### config.mk
export PLATFORM = ihp-sg13g2
export DESIGN_NAME = mem_data_ctrl
export DESIGN_NICKNAME = d
export VERILOG_FILES = /design/src/rtl/mem_data_ctrl.sv
export SDC_FILE = /design/constraint.sdc
export NUM_CORES = 1
export LEC_CHECK = 0
export BUFFER_PORTS_ARGS = -buffer_cell sg13g2_buf_4
export CAP_MARGIN = 20
export CELL_PAD_IN_SITES_DETAIL_PLACEMENT = 1
export CELL_PAD_IN_SITES_GLOBAL_PLACEMENT = 2
export CORE_MARGIN = 24
export CORE_UTILIZATION = 40
export DETAILED_ROUTE_END_ITERATION = 10
export GPL_ROUTABILITY_DRIVEN = 0
export PLACE_DENSITY_LB_ADDON = 0.08
export SKIP_LAST_GASP = 1
export SLEW_MARGIN = 20
export SYNTH_ARGS = -nofsm -noshare
export SYNTH_HDL_FRONTEND = slang
export SYNTH_SLANG_ARGS = --single-unit
### constraint.sdc
create_clock -name clk_in -period 3.78 [get_ports clk_in]
set_input_delay 0.756 -clock clk_in [delete_from_list [all_inputs] [get_ports clk_in]]
set_output_delay 0.756 -clock clk_in [all_outputs]
set_load 0.1 [all_outputs]
### src/rtl/mem_data_ctrl.sv
// Byte-serial data controller: serves ROB store commits and load-buffer loads over an 8-bit RAM port.
// Stores are buffered one deep and always complete; loads are speculative and die on ROB flush.
module mem_data_ctrl #(
  parameter int ADDR_WIDTH = 32,
  parameter int DATA_WIDTH = 32
) (
  input  logic                  clk_in,
  input  logic                  rst_in,
  input  logic                  rdy_in,
  input  logic                  rob_rst_in,
  input  logic                  rob_datactrl_en_in,
  input  logic [ADDR_WIDTH-1:0] rob_datactrl_addr_in,
  input  logic [2:0]            rob_datactrl_width_in,
  input  logic [DATA_WIDTH-1:0] rob_datactrl_data_in,
  output logic                  datactrl_rob_en_out,
  input  logic                  lbuffer_datactrl_en_in,
  input  logic [ADDR_WIDTH-1:0] lbuffer_datactrl_addr_in,
  input  logic [2:0]            lbuffer_datactrl_width_in,
  input  logic                  lbuffer_datactrl_signed_in,
  output logic                  datactrl_lbuffer_en_out,
  output logic [DATA_WIDTH-1:0] datactrl_lbuffer_data_out,
  input  logic [7:0]            mem_din_in,
  output logic [7:0]            mem_dout_out,
  output logic [ADDR_WIDTH-1:0] mem_a_out,
  output logic                  mem_wr_out,
  output logic [1:0]            dbg_state
);

  typedef enum logic [1:0] {IDLE = 2'd0, STORE = 2'd1, LOAD = 2'd2} state_t;

  state_t                state;
  logic                  st_pend;
  logic [ADDR_WIDTH-1:0] st_addr;
  logic [DATA_WIDTH-1:0] st_data;
  logic [2:0]            st_n;
  logic [ADDR_WIDTH-1:0] cur_addr;
  logic [DATA_WIDTH-1:0] cur_data;  // store data, or load accumulator
  logic [2:0]            cur_n;
  logic [2:0]            cnt;
  logic                  cur_signed;
  logic                  mem_wr_q;
  logic                  take_direct;
  logic [1:0]            cap_idx;
  logic [DATA_WIDTH-1:0] ld_raw;
  logic [DATA_WIDTH-1:0] ld_ext;

  function automatic logic [2:0] width_bytes(input logic [2:0] w);
    case (w)
      3'b001:  return 3'd1;
      3'b010:  return 3'd2;
      default: return 3'd4;
    endcase
  endfunction

  assign mem_wr_out  = mem_wr_q & rdy_in;
  assign dbg_state   = state;
  assign take_direct = rdy_in && (state == IDLE) && !st_pend;

  // In LOAD, cnt counts edges since accept: issue byte cnt, capture byte cnt-2.
  always_comb begin
    cap_idx = 2'(cnt - 3'd2);
    ld_raw  = cur_data;
    ld_raw[{cap_idx, 3'b000} +: 8] = mem_din_in;
    case (cur_n)
      3'd1:    ld_ext = {{(DATA_WIDTH-8){cur_signed & ld_raw[7]}}, ld_raw[7:0]};
      3'd2:    ld_ext = {{(DATA_WIDTH-16){cur_signed & ld_raw[15]}}, ld_raw[15:0]};
      default: ld_ext = ld_raw;
    endcase
  end

  always_ff @(posedge clk_in) begin
    if (!rst_in) begin
      state                     <= IDLE;
      st_pend                   <= 1'b0;
      st_addr                   <= '0;
      st_data                   <= '0;
      st_n                      <= 3'd0;
      cur_addr                  <= '0;
      cur_data                  <= '0;
      cur_n                     <= 3'd0;
      cnt                       <= 3'd0;
      cur_signed                <= 1'b0;
      mem_wr_q                  <= 1'b0;
      mem_a_out                 <= '0;
      mem_dout_out              <= 8'h00;
      datactrl_rob_en_out       <= 1'b0;
      datactrl_lbuffer_en_out   <= 1'b0;
      datactrl_lbuffer_data_out <= '0;
    end else begin
      if (rdy_in) begin
        datactrl_rob_en_out     <= 1'b0;
        datactrl_lbuffer_en_out <= 1'b0;
        case (state)
          IDLE: begin
            if (st_pend) begin
              state    <= STORE;
              cur_addr <= st_addr;
              cur_data <= st_data;
              cur_n    <= st_n;
              cnt      <= 3'd0;
              st_pend  <= 1'b0;
            end else if (rob_datactrl_en_in) begin
              state    <= STORE;
              cur_addr <= rob_datactrl_addr_in;
              cur_data <= rob_datactrl_data_in;
              cur_n    <= width_bytes(rob_datactrl_width_in);
              cnt      <= 3'd0;
            end else if (lbuffer_datactrl_en_in && !rob_rst_in) begin
              state      <= LOAD;
              cur_addr   <= lbuffer_datactrl_addr_in;
              cur_data   <= '0;
              cur_n      <= width_bytes(lbuffer_datactrl_width_in);
              cur_signed <= lbuffer_datactrl_signed_in;
              cnt        <= 3'd0;
            end
          end
          STORE: begin
            if (cnt < cur_n) begin
              mem_wr_q     <= 1'b1;
              mem_a_out    <= cur_addr + ADDR_WIDTH'(cnt);
              mem_dout_out <= cur_data[{cnt[1:0], 3'b000} +: 8];
              cnt          <= cnt + 3'd1;
            end else begin
              mem_wr_q            <= 1'b0;
              datactrl_rob_en_out <= 1'b1;
              state               <= IDLE;
            end
          end
          LOAD: begin
            if (rob_rst_in) begin
              state <= IDLE;
            end else begin
              if (cnt < cur_n) mem_a_out <= cur_addr + ADDR_WIDTH'(cnt);
              if (cnt == cur_n + 3'd1) begin
                datactrl_lbuffer_en_out   <= 1'b1;
                datactrl_lbuffer_data_out <= ld_ext;
                state                     <= IDLE;
              end else begin
                if (cnt >= 3'd2) cur_data[{cap_idx, 3'b000} +: 8] <= mem_din_in;
                cnt <= cnt + 3'd1;
              end
            end
          end
          default: state <= IDLE;
        endcase
      end else if (state == LOAD) begin
        // A paused load restarts from byte 0; a flush still kills it.
        cnt      <= 3'd0;
        cur_data <= '0;
        if (rob_rst_in) state <= IDLE;
      end
      // The one-cycle store pulse must never be lost, even while paused or busy.
      if (rob_datactrl_en_in && !take_direct) begin
        st_pend <= 1'b1;
        st_addr <= rob_datactrl_addr_in;
        st_data <= rob_datactrl_data_in;
        st_n    <= width_bytes(rob_datactrl_width_in);
      end
    end
  end

  a_single_store: assert property (@(posedge clk_in) disable iff (!rst_in)
    rob_datactrl_en_in |-> !(st_pend || state == STORE));

endmodule
==> flow_metrics.tcl, run 1 <==
set metrics [dict create \
    crit_path_end "cur_addr[20]" \
    cpPeakStageDelay_ns 0.24 \
    end_kind "flop" \
    synth-compound-area-share_pct 15.0 \
    p_leak_nw 1630 \
    fp-row-count 61 \
    ant_nets 0 \
    synthCells 1369 \
    routed_wl_mm 55.1 \
    rsz0062_at_grt "false" \
    synth_cell_types 37 \
    finalCritPeriodShare_pct 63.7 \
    vias_per_cell 5.58 \
    grt_max_degree 9 \
    cts_setup_buffers 0 \
    finalHoldViolCount 0 \
    vdd_drop_max_mv 4.98 \
    critPathRequiredTime_ns 3.96 \
    drive_gt1_share_pct 13.5 \
    post_cts_resized 0 \
    metal3_usage_pct 17.2 \
    r2r_start "cnt[0]" \
    wire_per_inst_um 30.0 \
    fin_cells 1835 \
    io_buffers 193 \
    antenna_found_initial 0 \
    synth-main-ff-cell "dfrbpq_1" \
    core_area_mm2 0.0541 \
    n_antenna_cell 0 \
    synth.area.mux_share_pct 9.59 \
    clock_skew_ns 0.0123 \
    vias 10233 \
    groute.usage.overall_pct 8.92 \
    cp_max_fo 8 \
    clockBufferDepth 3 \
    grt_pass1_vias 11589 \
    setup_tns_ns 0 \
    dp_hpwl_mm 45.3 \
    insertion_delay_ns 0.31 \
    fmax_ghz 0.416 \
    yosysWarnings 1 \
    outcome "complete, no violations" \
    metal4_usage_pct 0 \
    nNetsFinal 1953 \
    arrival_ns 2.59 \
    area_delta_synth_final_pct 25.9 \
    cts_root_buf "buf_8" \
    die_x_um 283 \
    r2r_slack_ns 1.61 \
    crit_type "in -> reg" \
    cts_tree "done" \
    ctsHoldBuffers 0 \
    syn_area_mm2 0.0221 \
    grtUsagemetal2_pct 18.6 \
    setup_viol 0 \
    ys_ff_latch 216 \
    cts.sinks 216 \
    cp.depth 12 \
    io-pin-count 194 \
    drtIter0Drc 338 \
    worst_r2r_path_depth 10 \
    n_tap_cell 0 \
    cp_common_cell "buf_1" \
    gr-max-usage-layer "Metal2" \
    crit_buf_inv 6 \
    dieArea_mm2 0.0802 \
    numCtsBuffers 32 \
    crit_family "buffers and inverters" \
    cts_max_level 2 \
    grt_overflow 0 \
    worst_setup_path_start_kind "input pin" \
    worst_pin_slew_ns 0.426 \
    dieHeight_um 283 \
    syn-mean-instance-area_um2 16.2 \
    path_cells "buf_4 > nor2b_1 > nand2b_1 > nand2b_1 > buf_1 > buf_1 > buf_1 > buf_1 > buf_1 > nor2_1 > a21oi_1 > nor2_1" \
    dpl.cell_count 1802 \
    r2r_end "datactrl_lbuffer_data_out[28]" \
    power_density_mw_per_mm2 205 \
    drv_fanout 0 \
    period_needed_ns 2.41 \
    start_util_pct 40.9 \
    seq_area_frac_synth_pct 47.9 \
    grt_pass1_wl_mm 83.0 \
    slew_violations 0 \
    cp-startpoint "rdy_in" \
    drc_errors 0 \
    fillerInstances 3689 \
    clk_pin_slew_ns 0.03 \
    synthSimpleGateAreaFrac_pct 19.9 \
    synth_comb_area_leader "simple AND/OR/NAND/NOR gates" \
    critPathSlowestCell "nor2b_1" \
    maxSlewHeadroom_pct 83.0 \
    firstDrtPassIters 4 \
    synth_xor_area_share_pct 2.30 \
    min_path_type "reg -> reg" \
    drv_cap 0 \
]
cells in the mapped netlist (all sizes together), types with 2 or more instances:
cell type    n  area, µm²
a21o         2       25.4
a21oi      218       2030
a221oi       5       72.6
a22oi       36        391
and2        72        653
and3         4       50.8
and4         3       43.5
buf        126       1120
dfrbpq     216      10600
inv         11       59.9
mux2       100       1820
mux4         8        305
nand2      162       1180
nand2b      65        590
nand3       43        390
nand4       12        131
nor2        92        671
nor2b       53        492
nor3        11        114
nor4         3       54.4
o21ai       88        798
xnor2       16        232
xor2        19        276
cell families after synthesis:
| group | after synthesis |
|---|---|
| compound gates | 349 |
| xor+xnor | 35 |
| buf+inv | 137 |
| flops | 216 |
| mux | 108 |
| other cells | 1 |
| simple gates | 523 |
cell type report:
class                   instances  area (µm²)  share of cell area, %
flip-flops and latches        216       10600                   38.0
multi-input cells            1015       10300                   37.2
repair buffers                344        3900                   14.0
tie cells                     216        1570                   5.63
clock buffers                  33        1390                   4.98
inverters                      11        59.9                  0.215
worst reg2reg max path, delay by kind of cell, from the launching register on:
family / cells / stage delay, ns
buffers and inverters: 4 / 0.91
DFF: 1 / 0.24
and+or+nand+nor: 4 / 0.49
AOI/OAI and AO/OA: 1 / 0.11
muxes: 1 / 0.31
power breakdown:
part           total (mW)  internal, mW  switching, mW
Sequential           3.27          3.22         0.0496
Clock                1.84          1.17          0.669
Combinational       0.611         0.260          0.350
Total                5.72          4.64           1.07
layer usage:
layer / wire (µm) / vias up
Metal1: - / 5567
Metal4: 278 / 0
Metal2: 25600 / 4624
Metal3: 29200 / 42
Metal5: 0 / -
per-stage QoR:
step                      power [mW]  hold WS (ns)  cell area [µm²]  util (%)  setup WS [ns]
after floorplan                 3.68         0.277            23700         -           1.59
after global routing            5.90         0.327            27800      51.5           1.23
after global placement          3.89         0.290            26500      48.9           1.28
after CTS                       5.74         0.302            27800      51.5           1.42
final                           5.72         0.301            27800      51.5           1.37
after detailed placement        3.90         0.295            26500      48.9           1.10
worst min path at each step:
stage	end	slack (ns)	from	cells after the start
global route	cur_data[4]	0.33	cur_data[4]	2
CTS	st_n[1]	0.30	st_n[1]	2
global placement	st_n[1]	0.29	st_n[1]	2
floorplan	mem_wr_q	0.28	mem_wr_q	2
detailed placement	st_n[1]	0.29	st_n[1]	2
finish	mem_a_out[1]	0.30	mem_a_out[1]	2
flip-flops by register name, indices dropped and copies added (netlist names):
| signal | count |
|---|---|
| cnt | 3 |
| cur_addr | 32 |
| cur_data | 32 |
| cur_n | 3 |
| cur_signed | 1 |
| datactrl_lbuffer_data_out | 32 |
| datactrl_lbuffer_en_out | 1 |
| datactrl_rob_en_out | 1 |
| dbg_state | 2 |
| mem_a_out | 32 |
| mem_dout_out | 8 |
| mem_wr_q | 1 |
| st_addr | 32 |
| st_data | 32 |
| st_n | 3 |
| st_pend | 1 |
cells in the final DEF (no fill, tap or decap), types with 2 or more instances in the layout:
cell      synthesis  layout
dfrbpq_1        216     216
tiehi             1     216
a21oi_1         208     208
buf_4             2     193
nand2_1         162     162
buf_1            93     149
mux2_1           99      99
nor2_1           91      91
o21ai_1          88      88
and2_1           72      72
nand2b_1         65      65
nor2b_1          50      50
nand3_1          43      43
a22oi_1          36      36
buf_16            2      28
xor2_1           19      19
xnor2_1          16      16
nand4_1          12      12
inv_1            11      11
a21oi_2          10      10
nor3_1            9       9
mux4_1            8       8
a221oi_1          5       5
buf_8             4       5
and3_1            4       4
nor2b_2           3       3
and4_1            3       3
nor4_2            2       2
nor3_2            2       2
a21o_1            2       2
buf_2            25       2
Note: power is estimated with default switching activity, not from simulation.
==> inputs of run 2 (changes only) <==
- CORE_UTILIZATION: 40 -> 35
- clock period: 3.78 -> 2.1 ns (I/O delays scaled with it)
==> run 2 against run 1 <==
Net effect: wire length rose by 3.9%; sequential power rose by 80%; sequential cell count did not move; global-route usage fell by 0.61 points; register-to-register slack got worse by 1.3 ns; core utilization fell by 5.9 points; power rose by 81%; non-clock buffer count rose by 25; clock power rose by 82%; via count rose by 1.5%; final cell count rose by 1.4%.
==> flow_metrics.tcl, run 2 (same netlist as run 1, synthesis figures left out) <==
set metrics [dict create \
    post_cts_resized 0 \
    drc_errors 0 \
    fin_ws_ns 0.298 \
    worst_setup_path_start_kind "flop" \
    clock_skew_ns 0.00760 \
    dieArea_mm2 0.0896 \
    clockBufferDepth 3 \
    min_path_type "reg -> reg" \
    routed_wl_mm 57.2 \
    die_x_um 299 \
    ant_nets 0 \
    io-pin-count 194 \
    drtIter0Drc 465 \
    maxSlewHeadroom_pct 80.9 \
    switching_share_pct 19.0 \
    cp.depth 11 \
    grt_max_degree 9 \
    cp_common_cell "buf_1" \
    final_cell_mix "dfrbpq_1 (216), tiehi (216), a21oi_1 (208)" \
    p_leak_nw 2090 \
    finalCritPeriodShare_pct 85.8 \
    vias_per_cell 5.58 \
    finalHoldViolCount 0 \
    area_delta_synth_final_pct 27.1 \
    numCtsBuffers 32 \
    dieHeight_um 299 \
    grt_overflow 0 \
    end_kind "flop" \
    slew_violations 0 \
    rsz0062_at_grt "false" \
    internal_power_mw 8.39 \
    cts_max_level 2 \
    grt_pass1_vias 11748 \
    cp-startpoint "cnt[1]" \
    cts_tree "done" \
    clock_power_share_pct 32.3 \
    crit_buf_inv 5 \
    drv_cap 0 \
    cts_root_buf "buf_8" \
    wire_per_inst_um 30.8 \
    pwr-share-seq_pct 56.8 \
    cts.sinks 216 \
    worst_pin_slew_ns 0.479 \
    clk_pin_slew_ns 0.03 \
    n_antenna_cell 0 \
    multiInputGateArea_mm2 0.0103 \
    antenna_found_initial 0 \
    nNetsFinal 1978 \
    grt_pass1_wl_mm 85.4 \
    cpPeakStageDelay_ns 0.24 \
    firstDrtPassIters 4 \
    crit_type "reg -> reg" \
    fillerInstances 4261 \
    dp_slack_ns 0.0442 \
    ctsHoldBuffers 0 \
    fmax_ghz 0.555 \
    setup_viol 0 \
    period_needed_ns 1.80 \
    groute.usage.overall_pct 8.32 \
    setup_tns_ns 0 \
    arrival_ns 1.98 \
    drv_fanout 0 \
    cp_max_fo 8 \
    switching_power_mw 1.96 \
    power_frac_comb_pct 10.9 \
    cts_setup_buffers 0 \
    vias 10387 \
    core_area_mm2 0.0617 \
    n_tap_cell 0 \
    fp-row-count 65 \
    critPathRequiredTime_ns 2.28 \
    power_density_mw_per_mm2 368 \
    insertion_delay_ns 0.31 \
    drive_gt1_share_pct 14.1 \
    io_buffers 193 \
    path_cells "buf_1 > xnor2_1 > a22oi_1 > a221oi_1 > nor3_2 > buf_8 > buf_1 > buf_1 > buf_1 > nand3_1 > a21oi_1" \
    vdd_drop_max_mv 10.8 \
    worst_r2r_path_depth 11 \
    crit_path_end "cur_data[16]" \
    critPathSlowestCell "dfrbpq_1" \
    outcome "complete, no violations" \
    r2r_start "cnt[1]" \
    start_util_pct 35.9 \
    dp_hpwl_mm 47.4 \
    seq_area_mm2 0.0106 \
    crit_family "buffers and inverters" \
    r2r_end "cur_data[16]" \
    r2r_slack_ns 0.30 \
]
## run 2: per-stage QoR
stage                     utilization (%)  hold WS (ns)  std cells  cell area, µm²  total power [mW]
after floorplan                         -         0.277       1584           23700              6.62
after global placement               43.3         0.293       1826           26700              7.06
after detailed placement             43.3         0.294       1827           26700              7.07
after CTS                            45.6         0.294       1860           28100              10.4
after global routing                 45.6         0.303       1860           28100              10.7
final                                45.6         0.302       1860           28100              10.4
## run 2: layout make-up
class,count,area share [%]
sequential,216,37.6
timing repair buffer,369,14.8
clock buffer,33,4.94
multi-input combinational,1015,36.8
tie,216,5.58
inverter,11,0.213
## run 2: worst min-delay path by stage
stage	start	cells past startpoint	endpoint
2_1_floorplan	mem_wr_q	2	mem_wr_q
3_5_place_dp	datactrl_rob_en_out	2	datactrl_rob_en_out
3_3_place_gp	mem_wr_q	2	mem_wr_q
4_1_cts	rst_in	3	mem_a_out[22]
5_1_grt	rst_in	3	mem_a_out[22]
6_report	st_n[1]	2	st_n[1]
## run 2: worst register-to-register path: cells and delay by family, from the launching register on
family	cells	stage delay, ns
buffers and inverters	5	0.65
DFF	1	0.24
and+or+nand+nor	2	0.27
AOI/OAI and AO/OA	3	0.40
xor gates and xnor gates	1	0.11
## run 2: power groups by stage
stage | Clock (mW) | Sequential [mW] | Combinational [mW]
after global routing | 3.54 | 5.90 | 1.26
final | 3.34 | 5.88 | 1.13
after floorplan | 0 | 5.96 | 0.658
after global placement | 0 | 5.93 | 1.13
after detailed placement | 0 | 5.93 | 1.14
after CTS | 3.38 | 5.88 | 1.14
## run 2: per-layer routing
metal / routed length, µm / vias up / global-route usage [%]
Metal1: - / 5634 / -
Metal2: 26200 / 4689 / 17.0
Metal3: 30600 / 61 / 16.2
Metal4: 370 / 3 / 0
Metal5: 11 / - / 0
==> inputs of run 3 (changes only) <==
- CORE_UTILIZATION: 35 -> 38
- clock period: 2.1 -> 1.8 ns (I/O delays scaled with it)
==> run 3 against run 2 <==
Net effect: critical path depth shrank 2; fmax is 9.0% higher; register-to-register slack worse by 0.15 ns; clock-buffer cell count unchanged; via count decreased by 0.21%; worst hold slack worse by 0.046 ns; sequential cell count did not move; critical path type unchanged; critical endpoint is now cur_addr[15].
==> flow_metrics.tcl, run 3 (same netlist as run 1, synthesis figures left out) <==
set metrics [dict create \
    outcome "complete, no violations" \
    cts_root_buf "buf_8" \
    die_x_um 289 \
    dr_wl_metal4_um 215 \
    firstDrtPassIters 4 \
    r2r_start "st_pend" \
    setup_viol 0 \
    drc_errors 0 \
    grt_pass1_vias 11813 \
    arrival_ns 1.84 \
    grt_max_degree 9 \
    groute.usage.overall_pct 8.77 \
    vias 10365 \
    dieArea_mm2 0.0837 \
    maxSlewHeadroom_pct 83.1 \
    core_area_mm2 0.0574 \
    drv_cap 0 \
    vdd_drop_max_mv 9.39 \
    fp-row-count 63 \
    fin_cells 1869 \
    rsz0062_at_grt "false" \
    numCtsBuffers 32 \
    finalPower_mw 12.1 \
    antenna_found_initial 0 \
    dieHeight_um 289 \
    slew_violations 0 \
    fin_area_mm2 0.0282 \
    r2r_end "cur_addr[15]" \
    wl_metal3_mm 30.4 \
    fmax_ghz 0.605 \
    vias_per_cell 5.55 \
    clk_pin_slew_ns 0.03 \
    post_cts_resized 0 \
    nNetsFinal 1987 \
    worst_pin_slew_ns 0.424 \
    dpl.cell_count 1836 \
    io_buffers 193 \
    critPathRequiredTime_ns 1.99 \
    p_leak_nw 1820 \
    clock_skew_ns 0.00925 \
    final_cell_mix "dfrbpq_1 (216), tiehi (216), a21oi_1 (208)" \
    r2r_slack_ns 0.15 \
    crit_type "reg -> reg" \
    grt_overflow 0 \
    cts.sinks 216 \
    drive_gt1_share_pct 14.2 \
    wire_per_inst_um 30.2 \
    routed_wl_mm 56.4 \
    finalHoldViolCount 0 \
    drv_fanout 0 \
    start_util_pct 38.5 \
    min_path_type "in -> reg" \
    insertion_delay_ns 0.31 \
    finish.utilization_pct 49.1 \
    ant_nets 0 \
    area_delta_synth_final_pct 27.4 \
    worst_r2r_path_depth 9 \
    crit_path_end "cur_addr[15]" \
    finalCritPeriodShare_pct 91.8 \
    worst_setup_path_start_kind "flop" \
    n_antenna_cell 0 \
    cts_max_level 2 \
    postPlaceCellArea_mm2 0.0268 \
    n_tap_cell 0 \
    cp-startpoint "st_pend" \
    cts_tree "done" \
    end_kind "flop" \
    drtIter0Drc 381 \
    period_needed_ns 1.65 \
    metal2_length_mm 25.8 \
    dp_hpwl_mm 46.6 \
    clockBufferDepth 3 \
    ctsHoldBuffers 0 \
    fillerInstances 3919 \
    cp_max_fo 8 \
    cts_setup_buffers 0 \
    io-pin-count 194 \
    grt_pass1_wl_mm 85.4 \
    power_density_mw_per_mm2 429 \
]
run 3: changes by cell type in the layout (fill, tap and decap cells not counted):
| cell | change |
|---|---|
| buf_1 | +7 |
| buf_2 | +4 |
| buf_4 | -2 |
| nor2_1 | -1 |
| nor2_2 | +1 |
run 3: cell type report:
| class | count | area [µm²] | share of cell area (%) |
|---|---|---|---|
| Timing Repair Buffer | 378 | 4220 | 15.0 |
| Sequential cell | 216 | 10600 | 37.6 |
| Tie cell | 216 | 1570 | 5.56 |
| Multi-Input combinational cell | 1015 | 10400 | 36.7 |
| Clock buffer | 33 | 1390 | 4.93 |
| Inverter | 11 | 59.9 | 0.213 |
run 3: through the flow:
stage          hold slack, ns  setup WS (ns)   TNS (ns)
4_1_cts                 0.234          0.155          0
3_3_place_gp            0.288      -0.000347  -0.000347
5_1_grt                 0.226         0.0121          0
6_report                0.256          0.147          0
3_5_place_dp            0.291         0.0329          0
2_1_floorplan           0.277          0.154          0
run 3: report_power, final:
part	internal [mW]	switching (mW)
registers	6.76	0.0977
logic	0.573	0.756
clock network	2.45	1.45
run 3: metal layers:
layer,share of wire [%],up-vias,GRT usage [%]
Metal1,-,5633,-
Metal2,46,4692,18.2
Metal3,54,40,16.9
Metal4,0.38,0,0
Metal5,0,-,0
run 3: worst min path at each step:
stage	start	to	slack, ns	depth (start not counted)
after floorplan	mem_wr_q	mem_wr_q	0.28	2
after global placement	mem_wr_q	mem_wr_q	0.29	2
after detailed placement	st_n[0]	st_n[0]	0.29	2
after CTS	rst_in	cur_signed	0.23	2
after global routing	rst_in	cur_signed	0.23	2
final	rst_in	cur_signed	0.26	2
run 3: critical path, stage by stage (launching register included):
cell      delay (ns)
dfrbpq_1        0.27
buf_1           0.22
buf_1           0.22
buf_1           0.18
buf_1           0.18
a21oi_1         0.06
a21oi_1         0.16
nor2_1          0.10
a21oi_1         0.09
nor2_1          0.04
